===== config.mk =====
export PLATFORM = asap7
export DESIGN_NAME = polar_encoder_flat
export DESIGN_NICKNAME = d
export VERILOG_FILES = /design/src/rtl/polar_pkg.sv /design/src/rtl/polar_encoder_if.sv /design/src/rtl/polar_enc_butterfly.sv /design/src/rtl/polar_encoder.sv /design/src/flat_wrapper.sv
export SDC_FILE = /design/constraint.sdc
export NUM_CORES = 1
export LEC_CHECK = 0
export BUFFER_PORTS_ARGS = -buffer_cell BUFx4_ASAP7_75t_R
export CAP_MARGIN = 40
export CORE_ASPECT_RATIO = 1.4
export CORE_UTILIZATION = 30
export CORNER = BC
export DETAILED_ROUTE_END_ITERATION = 7
export GPL_TIMING_DRIVEN = 1
export PLACE_DENSITY = 0.55
export SYNTH_ARGS = -nofsm -noshare
export SYNTH_HDL_FRONTEND = slang
export SYNTH_SLANG_ARGS = --single-unit

===== constraint.sdc =====
# times in ps, capacitances in fF
create_clock -name clk_i -period 950 [get_ports clk_i]
set_clock_uncertainty 15 [all_clocks]
set_input_delay 95 -clock clk_i [delete_from_list [all_inputs] [get_ports clk_i]]
set_output_delay 95 -clock clk_i [all_outputs]
set_load 2 [all_outputs]

===== src/rtl/polar_pkg.sv =====
// Shared polar-code definitions: FSM state encoding, block-size limit and
// the bit-reversal index map used for frozen-mask / codeword layout.
package polar_pkg;

  localparam int unsigned MAX_N = 1024;

  typedef enum logic [1:0] {
    IDLE   = 2'd0,
    LOAD   = 2'd1,
    ENCODE = 2'd2,
    OUT    = 2'd3
  } polar_state_e;

  // Reverse the low nbits bits of x.
  function automatic int unsigned bitrev(input int unsigned x, input int unsigned nbits);
    int unsigned r;
    r = 0;
    for (int unsigned b = 0; b < nbits; b++) begin
      r = r | (((x >> b) & 1) << (nbits - 1 - b));
    end
    return r;
  endfunction

endpackage


===== src/rtl/polar_encoder_if.sv =====
// Frame-start, info-bit stream and codeword handshake bundle of the polar encoder.
interface polar_encoder_if #(
  parameter int unsigned N = 16
) ();

  logic         start_i;
  logic         start_ready_o;
  logic [N-1:0] frozen_mask_i;
  logic         info_bit_i;
  logic         info_valid_i;
  logic         info_ready_o;
  logic [N-1:0] codeword_o;
  logic         cw_valid_o;
  logic         cw_ready_i;

  modport master (
    output start_i, frozen_mask_i, info_bit_i, info_valid_i, cw_ready_i,
    input  start_ready_o, info_ready_o, codeword_o, cw_valid_o
  );

  modport slave (
    input  start_i, frozen_mask_i, info_bit_i, info_valid_i, cw_ready_i,
    output start_ready_o, info_ready_o, codeword_o, cw_valid_o
  );

endinterface


===== src/rtl/polar_enc_butterfly.sv =====
// One stage of the F^{(x)n} transform: u[i] ^= u[i + 2^s] for every i with bit s clear.
module polar_enc_butterfly #(
  parameter int unsigned N       = 16,
  parameter int unsigned LOG2N   = 4,
  parameter int unsigned STAGE_W = 2
) (
  input  logic [N-1:0]       u_i,
  input  logic [STAGE_W-1:0] stage_i,
  output logic [N-1:0]       u_next_o
);

  // i | 2^s equals i + 2^s when bit s of i is clear, and is always in range.
  always_comb begin
    u_next_o = u_i;
    for (int unsigned s = 0; s < LOG2N; s++) begin
      for (int unsigned i = 0; i < N; i++) begin
        if (stage_i == STAGE_W'(s) && ((i >> s) & 1) == 0) begin
          u_next_o[i] = u_i[i] ^ u_i[i | (1 << s)];
        end
      end
    end
  end

endmodule


===== src/rtl/polar_encoder.sv =====
// Iterative polar encoder: builds u from frozen mask + info stream, runs one butterfly
// stage per cycle, then holds the codeword. POLAR_ENC_BITREV_EN bit-reverses the output.
module polar_encoder
  import polar_pkg::*;
#(
  parameter int unsigned N = 16
) (
  input  logic           clk_i,
  input  logic           rst_i,
  polar_encoder_if.slave bus
);

  localparam int unsigned LOG2N   = $clog2(N);
  localparam int unsigned IDX_W   = $clog2(N);
  localparam int unsigned STAGE_W = $clog2(LOG2N);

  localparam logic [1:0] ST_IDLE   = IDLE;
  localparam logic [1:0] ST_LOAD   = LOAD;
  localparam logic [1:0] ST_ENCODE = ENCODE;
  localparam logic [1:0] ST_OUT    = OUT;

  logic [1:0]         state_q, state_d;
  logic [IDX_W-1:0]   idx_q, idx_d;
  logic [STAGE_W-1:0] stage_q, stage_d;
  logic [N-1:0]       u_q, u_d;
  logic [N-1:0]       mask_q, mask_d;
  logic               start_ready_q, start_ready_d;
  logic               info_ready_q, info_ready_d;
  logic               cw_valid_q, cw_valid_d;
  logic [N-1:0]       u_bfly;
  logic [N-1:0]       cw_c;

  polar_enc_butterfly #(
    .N       (N),
    .LOG2N   (LOG2N),
    .STAGE_W (STAGE_W)
  ) u_bfly_stage (
    .u_i      (u_q),
    .stage_i  (stage_q),
    .u_next_o (u_bfly)
  );

  // Next-state, datapath and registered handshake outputs.
  always_comb begin
    state_d = state_q;
    idx_d   = idx_q;
    stage_d = stage_q;
    u_d     = u_q;
    mask_d  = mask_q;
    case (state_q)
      ST_IDLE: begin
        if (bus.start_i) begin
          mask_d  = bus.frozen_mask_i;
          u_d     = '0;
          idx_d   = '0;
          state_d = ST_LOAD;
        end
      end
      ST_LOAD: begin
        // Frozen positions advance unconditionally; unfrozen ones wait for a valid bit.
        if (mask_q[idx_q] || bus.info_valid_i) begin
          u_d[idx_q] = ~mask_q[idx_q] & bus.info_bit_i;
          if (idx_q == IDX_W'(N - 1)) begin
            idx_d   = '0;
            stage_d = '0;
            state_d = ST_ENCODE;
          end else begin
            idx_d = idx_q + IDX_W'(1);
          end
        end
      end
      ST_ENCODE: begin
        u_d = u_bfly;
        if (stage_q == STAGE_W'(LOG2N - 1)) begin
          state_d = ST_OUT;
        end else begin
          stage_d = stage_q + STAGE_W'(1);
        end
      end
      ST_OUT: begin
        if (bus.cw_ready_i) begin
          state_d = ST_IDLE;
        end
      end
      default: state_d = ST_IDLE;
    endcase
    start_ready_d = (state_d == ST_IDLE);
    info_ready_d  = (state_d == ST_LOAD) && !mask_d[idx_d];
    cw_valid_d    = (state_d == ST_OUT);
  end

  always_ff @(posedge clk_i or posedge rst_i) begin
    if (rst_i) begin
      state_q       <= ST_IDLE;
      idx_q         <= '0;
      stage_q       <= '0;
      u_q           <= '0;
      mask_q        <= '0;
      start_ready_q <= 1'b1;
      info_ready_q  <= 1'b0;
      cw_valid_q    <= 1'b0;
    end else begin
      state_q       <= state_d;
      idx_q         <= idx_d;
      stage_q       <= stage_d;
      u_q           <= u_d;
      mask_q        <= mask_d;
      start_ready_q <= start_ready_d;
      info_ready_q  <= info_ready_d;
      cw_valid_q    <= cw_valid_d;
    end
  end

`ifdef POLAR_ENC_BITREV_EN
  always_comb begin
    cw_c = '0;
    for (int unsigned j = 0; j < N; j++) begin
      cw_c[j] = u_q[IDX_W'(bitrev(j, LOG2N))];
    end
  end
`else
  assign cw_c = u_q;
`endif

  assign bus.start_ready_o = start_ready_q;
  assign bus.info_ready_o  = info_ready_q;
  assign bus.cw_valid_o    = cw_valid_q;
  assign bus.codeword_o    = cw_c;

endmodule

===== src/flat_wrapper.sv =====
// flat-port wrapper written by rule: the top's interface ports become plain ports
module polar_encoder_flat import polar_pkg::*;
#(
  parameter int unsigned N = 16
)
  (clk_i, rst_i, bus_start_i, bus_frozen_mask_i, bus_info_bit_i, bus_info_valid_i, bus_cw_ready_i, bus_start_ready_o, bus_info_ready_o, bus_codeword_o, bus_cw_valid_o);
  polar_encoder_if #(.N(N)) bus_i ();
  input  logic clk_i;
  input  logic rst_i;
  input wire logic [$bits(bus_i.start_i)-1:0] bus_start_i;
  input wire logic [$bits(bus_i.frozen_mask_i)-1:0] bus_frozen_mask_i;
  input wire logic [$bits(bus_i.info_bit_i)-1:0] bus_info_bit_i;
  input wire logic [$bits(bus_i.info_valid_i)-1:0] bus_info_valid_i;
  input wire logic [$bits(bus_i.cw_ready_i)-1:0] bus_cw_ready_i;
  output wire logic [$bits(bus_i.start_ready_o)-1:0] bus_start_ready_o;
  output wire logic [$bits(bus_i.info_ready_o)-1:0] bus_info_ready_o;
  output wire logic [$bits(bus_i.codeword_o)-1:0] bus_codeword_o;
  output wire logic [$bits(bus_i.cw_valid_o)-1:0] bus_cw_valid_o;
  assign bus_i.start_i = bus_start_i;
  assign bus_i.frozen_mask_i = bus_frozen_mask_i;
  assign bus_i.info_bit_i = bus_info_bit_i;
  assign bus_i.info_valid_i = bus_info_valid_i;
  assign bus_i.cw_ready_i = bus_cw_ready_i;
  assign bus_start_ready_o = bus_i.start_ready_o;
  assign bus_info_ready_o = bus_i.info_ready_o;
  assign bus_codeword_o = bus_i.codeword_o;
  assign bus_cw_valid_o = bus_i.cw_valid_o;
  polar_encoder #(.N(N)) u_core (.clk_i(clk_i), .rst_i(rst_i), .bus(bus_i));
endmodule

==> results of run 1 <==
-- final cells by class --
class | instances | area (sq um) | share of cell area
clock buffers | 5 | 0.510 | 0.00872
clock inverters | 2 | 0.160 | 0.00274
well taps | 112 | 3.27 | 0.0558
inverters | 46 | 2.07 | 0.0354
repair buffers | 42 | 4.43 | 0.0757
flip-flops and latches | 43 | 16.3 | 0.279
tie cells | 43 | 1.88 | 0.0321
multi-input cells | 295 | 29.9 | 0.511
-- cell usage in the layout (no fill, tap or decap), types with 2 or more instances in the layout --
cell type,instances
TIEHIx1,43
XNOR2x2,4
AOI21x1,9
NOR2x1,24
OR4x1,7
AND5x1,2
NAND2x1,40
OA211x2,12
OAI21x1,18
AO32x1,11
OA22x2,2
AO33x2,4
AO21x1,45
INVx4,2
BUFx4,45
AND3x1,11
DFFASRHQNx1,43
AO22x1,3
AOI22x1,2
AOI211x1,3
OR3x1,33
INVx1,44
AND4x1,3
OA21x2,24
OR2x2,8
NAND3x1,2
NOR3x1,2
AND2x2,16
-- layer usage --
layer | wire length [um] | vias up | part of all wire | track usage
M2 | 472 | 2330 | 0.37 | 0.150
M5 | 22 | 0 | 0.017 | 0.0120
M3 | 713 | 201 | 0.55 | 0.160
M4 | 78 | 21 | 0.061 | 0.0138
M6 | 0 | 0 | 0 | 0
M1 | - | 1526 | - | -
M7 | 0 | - | 0 | 0
-- where the power goes --
group,total [mW],internal [mW],switching [mW]
clock,0.0377,0.0139,0.0237
combinational,0.467,0.232,0.235
sequential,0.157,0.108,0.0490
-- kinds of logic after synthesis --
family	count (synthesis)
AOI/OAI and AO/OA	139
xor gates and xnor gates	4
buffers and inverters	72
DFF	43
other	1
and+or+nand+nor	152
-- cell usage after synthesis --
master / instances
INVx4: 1
AO32x1: 11
AND3x2: 1
AO22x1: 3
BUFx3: 1
AO31x2: 1
OR4x1: 7
OA211x2: 12
OA22x2: 2
AOI211x1: 3
OR3x1: 33
INVx1: 44
AND4x1: 3
AO221x1: 1
NAND2x2: 1
NOR3x1: 2
DFFASRHQNx1: 43
AO22x2: 1
TIEHIx1: 1
BUFx12f: 1
AOI221x1: 1
AO21x1: 45
NOR2x1: 24
OR2x2: 8
NAND3x1: 2
BUFx6f: 1
AND5x1: 2
AO33x2: 4
OAI21x1: 18
OA33x2: 1
INVx2: 1
AOI21x1: 9
OAI22x1: 1
OA21x2: 24
BUFx2: 23
AOI22x1: 2
NAND2x1: 40
AND3x1: 11
XNOR2x2: 4
AND2x2: 16
OR3x2: 1
AND2x4: 1
-- metrics by stage --
step	util	instances
floorplan	-	453
global placement	0.349	580
detailed placement	0.351	581
CTS	0.355	588
global route	0.355	588
finish	0.355	588
-- sequential cells by signal, summed over array words and instances (netlist names) --
signal,flops
u_core.bus.codeword_o,16
u_core.mask_q,16
u_core.idx_q,4
u_core.stage_q,2
u_core.state_q,2
u_core.bus.cw_valid_o,1
u_core.bus.info_ready_o,1
u_core.bus.start_ready_o,1
-- worst min-delay path, delay by kind of cell (launching register included) --
kind | cells | cell delay, ps
DFF | 1 | 43
AOI/OAI and AO/OA | 1 | 16
buffers and inverters | 1 | 6
-- final timing paths --
check,cells past startpoint,slack [ps],end
max in group asynchronous,3,807,u_core.bus.start_ready_o$_DFF_PP1_
min reg2reg,2,37,u_core.mask_q[7]$_DFF_PP0_
max,10,570,u_core.bus.info_ready_o$_DFF_PP0_
min,2,37,u_core.mask_q[7]$_DFF_PP0_
min in group asynchronous,3,70,u_core.mask_q[7]$_DFF_PP0_
max reg2reg,10,570,u_core.bus.info_ready_o$_DFF_PP0_
==> reports/qor.yml, run 1 <==
yosys:
  synth_comb_area_leader: "compound AO/OA/AOI/OAI gates"
  synth_compound_area_frac: 0.303
  avgSynthCellArea_sq_um: 0.123
  syn-cell-area_sq_um: 50.5
  synth_xor_area_frac: 0.0127
  syn-instance-count: 411
  yosysWarningCount: 1
  synth.distinct_cells: 42
  synth_top_cell_by_area: "DFFASRHQNx1"
  ys_ff_latch: 43
  synth_top_area_frac: 0.323
  synthSimpleGateAreaFrac: 0.276
  yosys.area_share.adder: 0
  synth-seq-area-share: 0.323
  synth_area_leaders: "DFFASRHQNx1, AO21x1, NAND2x1"
sta:
  finalCritPeriodShare: 0.400
  worst_pin_slew_ps: 130
  drv_slew: 0
  fmax_ghz: 2.63
  fin_crit_ps: 380
  setup_ws_ps: 570
  rsz0062_at_grt: "false"
  hold_viol: 0
  whs_ps: 36.7
  setup_violations: 0
  max_slew_margin: 0.594
  tns_ps: 0
place:
  dp_slack_ps: 576
  post_dp_cell_area_sq_um: 57.9
  portBuffers: 40
  place_congestion: 0.556
  dpl.hpwl_um: 974
cts:
  cts_root_buffer: "BUFx4"
  hold_buffers: 0
  clock_sinks: 43
  cts_tree: "done"
  cts_setup_buffers: 0
  clk_latency_ps: 44
  h-tree-depth: 2
  clk_pin_slew_ps: 20
  post_cts_resized: 0
  cts.path.max_buffers: 2
  cts_made_buffers: 5
final_layout:
  nNetsFinal: 498
  drive_gt1_frac: 0.269
  area_delta_synth_final_pct: 15.9
  diodes: 0
  stdcell_area_sq_um: 58.5
  fillers: 875
power:
  ir_drop_mv: 2.81
  pwr_density_cell_mw_per_mm2: 11300
  p_leak_nw: 30.4
  power_uw: 662
route:
  drtPass1Iterations: 4
  drtIter0Drc: 165
  viasPerCell: 6.94
  vias: 4078
  ant_nets: 0
  wl_per_cell_um: 2.19
  routed_wl_um: 1290
  drc: 0
die:
  dieArea_sq_um: 225
  start_util: 0.306
  core-area_sq_um: 165
  ios: 41
  die_x_um: 13.0
  die_y_um: 17.4
  num_rows: 56
worst_setup_path:
  crit_family: "compound AO/OA/AOI/OAI gates"
  r2r_start: "u_core.idx_q[1]$_DFF_PP0_"
  cp.required_ps: 967
  critPathLaunch: "u_core.idx_q[1]$_DFF_PP0_"
  critPathArrivalTime_ps: 397
  crit_slowest_cell: "DFFASRHQNx1"
  path_buf_inv: 1
  crit_type: "flop to flop"
  start_kind: "flop"
  cp-end-kind: "flop"
  critPathMaxFanout: 18
  critical_path.max_stage_delay_ps: 91
  crit_path_cell_trace: "INVx1 -> AO21x1 -> OA22x2 -> AND3x1 -> OR4x1 -> OAI21x1 -> AOI211x1 -> AOI22x1 -> AND4x1 -> AO22x2"
grt:
  grt_max_degree: 44
  grt_pass1_wl_um: 2010
  grt_remaining_overflow: 0
  track_usage: 0.0698
  grt_pass1_vias: 3825
min_path:
  worst_hold_startpoint: "u_core.mask_q[7]$_DFF_PP0_"
  min_path_type: "flop to flop"
job:
  max_cap_viol_count: 0
run_status:
  status: "complete, no violations"
No activity file was read; power rests on OpenSTA's default activity.
==> run 2: changes to the inputs <==
==> constraint.sdc (replaced) <==
# times in ps, capacitances in fF
create_clock -name clk_i -period 350 [get_ports clk_i]
set_clock_uncertainty 15 [all_clocks]
set_input_delay 35 -clock clk_i [delete_from_list [all_inputs] [get_ports clk_i]]
set_output_delay 35 -clock clk_i [all_outputs]
set_load 2 [all_outputs]
==> reports/qor.yml, run 2 (synthesis gave the netlist of run 1 again) <==
die:
  start_util: 0.306
  core-area_sq_um: 165
  die_y_um: 17.4
  dieArea_sq_um: 225
  die_x_um: 13.0
  ios: 41
  num_rows: 56
cts:
  cts.path.max_buffers: 2
  h-tree-depth: 2
  cts_root_buffer: "BUFx4"
  clock_sinks: 43
  clk_pin_slew_ps: 21
  cts_setup_buffers: 0
  cts_tree: "done"
  cts_made_buffers: 5
  clk_latency_ps: 44
power:
  ir_drop_mv: 9.20
  p_leak_nw: 32.3
  pwr_density_cell_mw_per_mm2: 30500
route:
  wl_per_cell_um: 2.06
  drt-m2-wl_um: 458
  ant_nets: 0
  dr_wl_m3_um: 694
  routed_wl_um: 1270
  top_layer_used: "M5"
  viasPerCell: 6.65
  vias: 4095
  drtPass1Iterations: 2
  wl_m4_um: 91
  drtIter0Drc: 95
  drc: 0
worst_setup_path:
  critPathMaxFanout: 12
  critPathArrivalTime_ps: 349
  reg2regPathDepth: 12
  start_kind: "flop"
  cp-end-kind: "flop"
  r2r_start: "u_core.idx_q[1]$_DFF_PP0_"
  rr_endpoint: "u_core.bus.info_ready_o$_DFF_PP0_"
  cp.required_ps: 366
  crit_type: "flop to flop"
  r2r_slack_ps: 17
final_layout:
  layoutNonFillerInstCount: 616
  diodes: 0
  nNetsFinal: 525
  fillers: 848
  seqCellArea_sq_um: 16.3
  final_cell_mix: "AO21x1, BUFx4, INVx1, DFFASRHQNx1, TIEHIx1"
  area_delta_synth_final_pct: 20.6
  multi_input_area_sq_um: 29.9
  drive_gt1_frac: 0.310
sta:
  drv_slew: 0
  hold_viol: 0
  fmax_ghz: 3.01
  worst_pin_slew_ps: 103
  finalCritPeriodShare: 0.950
  fin_crit_ps: 333
  setup_violations: 0
  max_slew_margin: 0.677
  tns_ps: 0
  rsz0062_at_grt: "false"
place:
  dpl.hpwl_um: 990
  dp_cells: 596
  portBuffers: 40
  place_congestion: 0.541
job:
  max_cap_viol_count: 0
run_status:
  status: "complete, no violations"
grt:
  grt_remaining_overflow: 0
  track_usage: 0.0694
  grt_pass1_wl_um: 2000
  grt_pass1_vias: 3936
  grt_max_degree: 31
min_path:
  min_path_type: "primary input to async pin"
run 2: area by class of cell:
cell class / count / area share
inverter: 46 / 0.0340
clock buffer: 7 / 0.0134
tie: 43 / 0.0309
timing repair buffer: 69 / 0.108
tap: 112 / 0.0536
clock inverter: 1 / 0.00144
multi-input combinational: 295 / 0.491
sequential: 43 / 0.268
run 2: routing by layer:
layer | vias up | GRT usage
M1 | 1581 | -
M2 | 2295 | 0.147
M3 | 199 | 0.159
M4 | 20 | 0.0154
M5 | 0 | 0.0125
M6 | 0 | 0
M7 | - | 0
run 2: what timing repair did:
| item | 4_1_cts | 5_1_grt |
|---|---|---|
| hold buffers | 12 | 0 |
| resized for setup | 0 | 0 |
| hold endpoints to repair | 12 | 0 |
run 2: power by group:
group	internal [mW]	switching, mW	total, mW
clock	0.0591	0.0659	0.125
sequential	0.293	0.0937	0.387
combinational	0.668	0.679	1.35
run 2: how the worst max path moves through the flow:
stage                                    startpoint  slack, ps                           endpoint  cells after the start
after CTS                 u_core.idx_q[1]$_DFF_PP0_         19  u_core.bus.info_ready_o$_DFF_PP0_                     12
after detailed placement  u_core.idx_q[1]$_DFF_PP0_         22  u_core.bus.info_ready_o$_DFF_PP0_                     12
after floorplan           u_core.idx_q[2]$_DFF_PP0_         39  u_core.bus.info_ready_o$_DFF_PP0_                     11
final                     u_core.idx_q[1]$_DFF_PP0_         17  u_core.bus.info_ready_o$_DFF_PP0_                     12
after global routing      u_core.idx_q[1]$_DFF_PP0_          7  u_core.bus.info_ready_o$_DFF_PP0_                     12
after global placement    u_core.idx_q[1]$_DFF_PP0_         27  u_core.bus.info_ready_o$_DFF_PP0_                     12
run 2: worst max-delay path, stage by stage (launching register included):
cell         delay, ps
DFFASRHQNx1         53
BUFx6f              22
AND2x2              17
AO21x1              15
OA22x2              22
NAND3x1             21
AND5x1              34
AOI221x1            34
INVx4               14
OR2x2               16
OA33x2              19
AND3x1              18
AO22x2              16
run 2: stage by stage:
step	util	power [mW]	area, sq um	hold slack (ps)	setup slack [ps]
floorplan	-	1.54	52.3	24.1	39.1
global placement	0.358	1.73	59.1	37.6	27.0
detailed placement	0.358	1.74	59.1	37.9	22.3
CTS	0.369	1.87	60.9	3.30	19.1
global route	0.369	1.94	60.9	4.09	6.71
finish	0.369	1.86	60.9	2.26	17.5
==> run 3: changes to the inputs <==
--- a/config.mk
+++ b/config.mk
@@ -5,6 +5,7 @@
 export SDC_FILE = /design/constraint.sdc
 export NUM_CORES = 1
 export LEC_CHECK = 0
+export ABC_AREA = 1
 export BUFFER_PORTS_ARGS = -buffer_cell BUFx4_ASAP7_75t_R
 export CAP_MARGIN = 40
 export CORE_ASPECT_RATIO = 1.4
==> reports/qor.yml, run 3 <==
run_status:
  status: "complete, no violations"
grt:
  grt_pass1_vias: 3814
  track_usage: 0.0648
  grt_remaining_overflow: 0
  grt_max_degree: 33
  grt_pass1_wl_um: 1920
sta:
  hold_viol: 0
  setup_ws_ps: 36.0
  whs_ps: 5.96
  worst_pin_slew_ps: 141
  rsz0062_at_grt: "false"
  tns_ps: 0
  finalCritPeriodShare: 0.897
  fin_crit_ps: 314
  setup_violations: 0
  max_slew_margin: 0.558
  fmax_ghz: 3.19
  drv_slew: 0
min_path:
  min_path_type: "primary input to flop"
final_layout:
  final_cell_mix: "NOR2x1, INVx1, AO21x1, NAND2x1, BUFx4"
  drive_gt1_frac: 0.229
  fin_util: 0.367
  nNetsFinal: 554
  final_common_cell: "NOR2x1"
  area_delta_synth_final_pct: 19.6
  fillers: 877
  diodes: 0
cts:
  cts_root_buffer: "BUFx4"
  cts_made_buffers: 5
  hold_buffers: 15
  cts_setup_buffers: 0
  post_cts_resized: 0
  cts.path.max_buffers: 2
  cts_tree: "done"
  clock_sinks: 43
  clk_pin_slew_ps: 19
  clk_latency_ps: 44
  h-tree-depth: 2
yosys:
  synth_area_leaders: "DFFASRHQNx1, NOR2x1, AO21x1"
  avgSynthCellArea_sq_um: 0.121
  async_flop_share: 1.00
  yosysWarningCount: 1
  synth_top_area_frac: 0.310
  synth_comb_area_leader: "compound AO/OA/AOI/OAI gates"
  ys_ff_latch: 43
  yosys.area_share.adder: 0
  synth_top_cell_by_area: "DFFASRHQNx1"
  syn-cell-area_sq_um: 52.5
  syn-instance-count: 435
  synth-seq-area-share: 0.310
  synth_top_cells_by_count: "NOR2x1, INVx1, AO21x1, NAND2x1, DFFASRHQNx1"
  yosysMostFrequentCell: "NOR2x1"
  synth_ff_type: "DFFASRHQNx1"
  synth.distinct_cells: 29
  synthSimpleGateAreaFrac: 0.274
  synth_xor_area_frac: 0.0458
  synth_compound_area_frac: 0.281
power:
  power_mw: 1.87
  ir_drop_mv: 9.47
  pwr-share-comb: 0.711
  clkPwrFrac: 0.068
  p_switching_uw: 911
  seqPwrFrac: 0.221
  pwr_density_cell_mw_per_mm2: 29800
  switching_share: 0.486
  p_leak_nw: 31.9
  internal_power_uw: 963
route:
  top_layer_used: "M5"
  wl_per_cell_um: 1.81
  wl_m4_um: 57
  drtIter0Drc: 68
  drc: 0
  drt-m2-wl_um: 424
  vias: 3810
  ant_nets: 0
  drtPass1Iterations: 4
  viasPerCell: 5.90
  dr_wl_m3_um: 661
  routed_wl_um: 1170
worst_setup_path:
  cpMostUsedCell: "NOR2x2"
  start_kind: "flop"
  cp.required_ps: 366
  critPathArrivalTime_ps: 329
  crit_path_cell_trace: "BUFx3 -> NOR2x1 -> OAI21x1 -> AOI21x1 -> NOR2x2 -> NAND2x1 -> OAI21x1 -> NOR2x2 -> NOR2x2 -> INVx6 -> NAND2x1 -> AOI21x1 -> OAI21x1 -> NOR2x1 -> NOR2x2"
  path_buf_inv: 2
  crit_slowest_cell: "DFFASRHQNx1"
  critical_path.max_stage_delay_ps: 52
  crit_type: "flop to flop"
  crit_family: "simple AND/OR/NAND/NOR gates"
  cp-end-kind: "flop"
  critPathMaxFanout: 13
die:
  dieArea_sq_um: 233
  start_util: 0.307
  ios: 41
  die_y_um: 17.7
  core-area_sq_um: 171
  die_x_um: 13.2
  num_rows: 57
place:
  portBuffers: 40
  dpl.hpwl_um: 947
  dp_slack_ps: 39.8
  place_congestion: 0.532
job:
  max_cap_viol_count: 0
run 3: cell count changes after synthesis, sizes merged, moves of 10 or more:
cell	change
NOR2	+66
OR3	-34
INV	+20
XOR2	+15
BUF	-12
OA211	-12
AOI21	+11
OA21	-11
AO21	+10
OAI21	+10
run 3: cells by family after synthesis:
family,after synthesis
xor gates and xnor gates,15
and+or+nand+nor,157
buffers and inverters,80
AOI/OAI and AO/OA,139
DFF,43
other,1
run 3: stage by stage:
stage,instance area [sq um],std cells
detailed placement,60.8,624
global placement,60.8,624
CTS,62.9,646
finish,62.9,646
global route,62.9,646
floorplan,54.4,477
run 3: tightest hold or removal path, delay by kind of cell:
family / cells / cell delay, ps
AOI/OAI and AO/OA: 2 / 28
buffers and inverters: 1 / 14
run 3: layout make-up:
| cell class | instances | area, sq um | share of cell area |
|---|---|---|---|
| Timing Repair Buffer | 62 | 5.85 | 0.0930 |
| Tie cell | 43 | 1.88 | 0.0299 |
| Clock buffer | 7 | 0.919 | 0.0146 |
| Multi-Input combinational cell | 311 | 31.6 | 0.502 |
| Sequential cell | 43 | 16.3 | 0.259 |
| Inverter | 66 | 3.03 | 0.0482 |
| Tap cell | 114 | 3.32 | 0.0529 |
run 3: metal layers:
layer / vias up / track usage
M1: 1553 / -
M2: 2103 / 0.127
M3: 131 / 0.153
M4: 23 / 0.0170
M5: 0 / 0.0151
M6: 0 / 0
M7: - / 0
run 3: final timing paths:
kind	start	endpoint	slack [ps]	cells past startpoint
worst max register to register	u_core.idx_q[0]$_DFF_PP0_	u_core.bus.info_ready_o$_DFF_PP0_	36	15
min in group asynchronous	rst_i	u_core.mask_q[6]$_DFF_PP0_	12	2
max in group asynchronous	rst_i	u_core.bus.codeword_o[3]$_DFFE_PP0P_	233	3
worst min register to register	u_core.bus.codeword_o[6]$_DFFE_PP0P_	u_core.bus.codeword_o[6]$_DFFE_PP0P_	34	2
worst max-delay path	u_core.idx_q[0]$_DFF_PP0_	u_core.bus.info_ready_o$_DFF_PP0_	36	15
worst min-delay path	bus_cw_ready_i	u_core.bus.cw_valid_o$_DFF_PP0_	6	3
run 3: power groups by stage:
| stage | Sequential (mW) | Clock [mW] | Combinational, mW |
|---|---|---|---|
| floorplan | 0.401 | 0 | 1.19 |
| detailed placement | 0.419 | 0 | 1.34 |
| global route | 0.420 | 0.136 | 1.41 |
| global placement | 0.418 | 0 | 1.33 |
| CTS | 0.414 | 0.131 | 1.34 |
| finish | 0.413 | 0.128 | 1.33 |
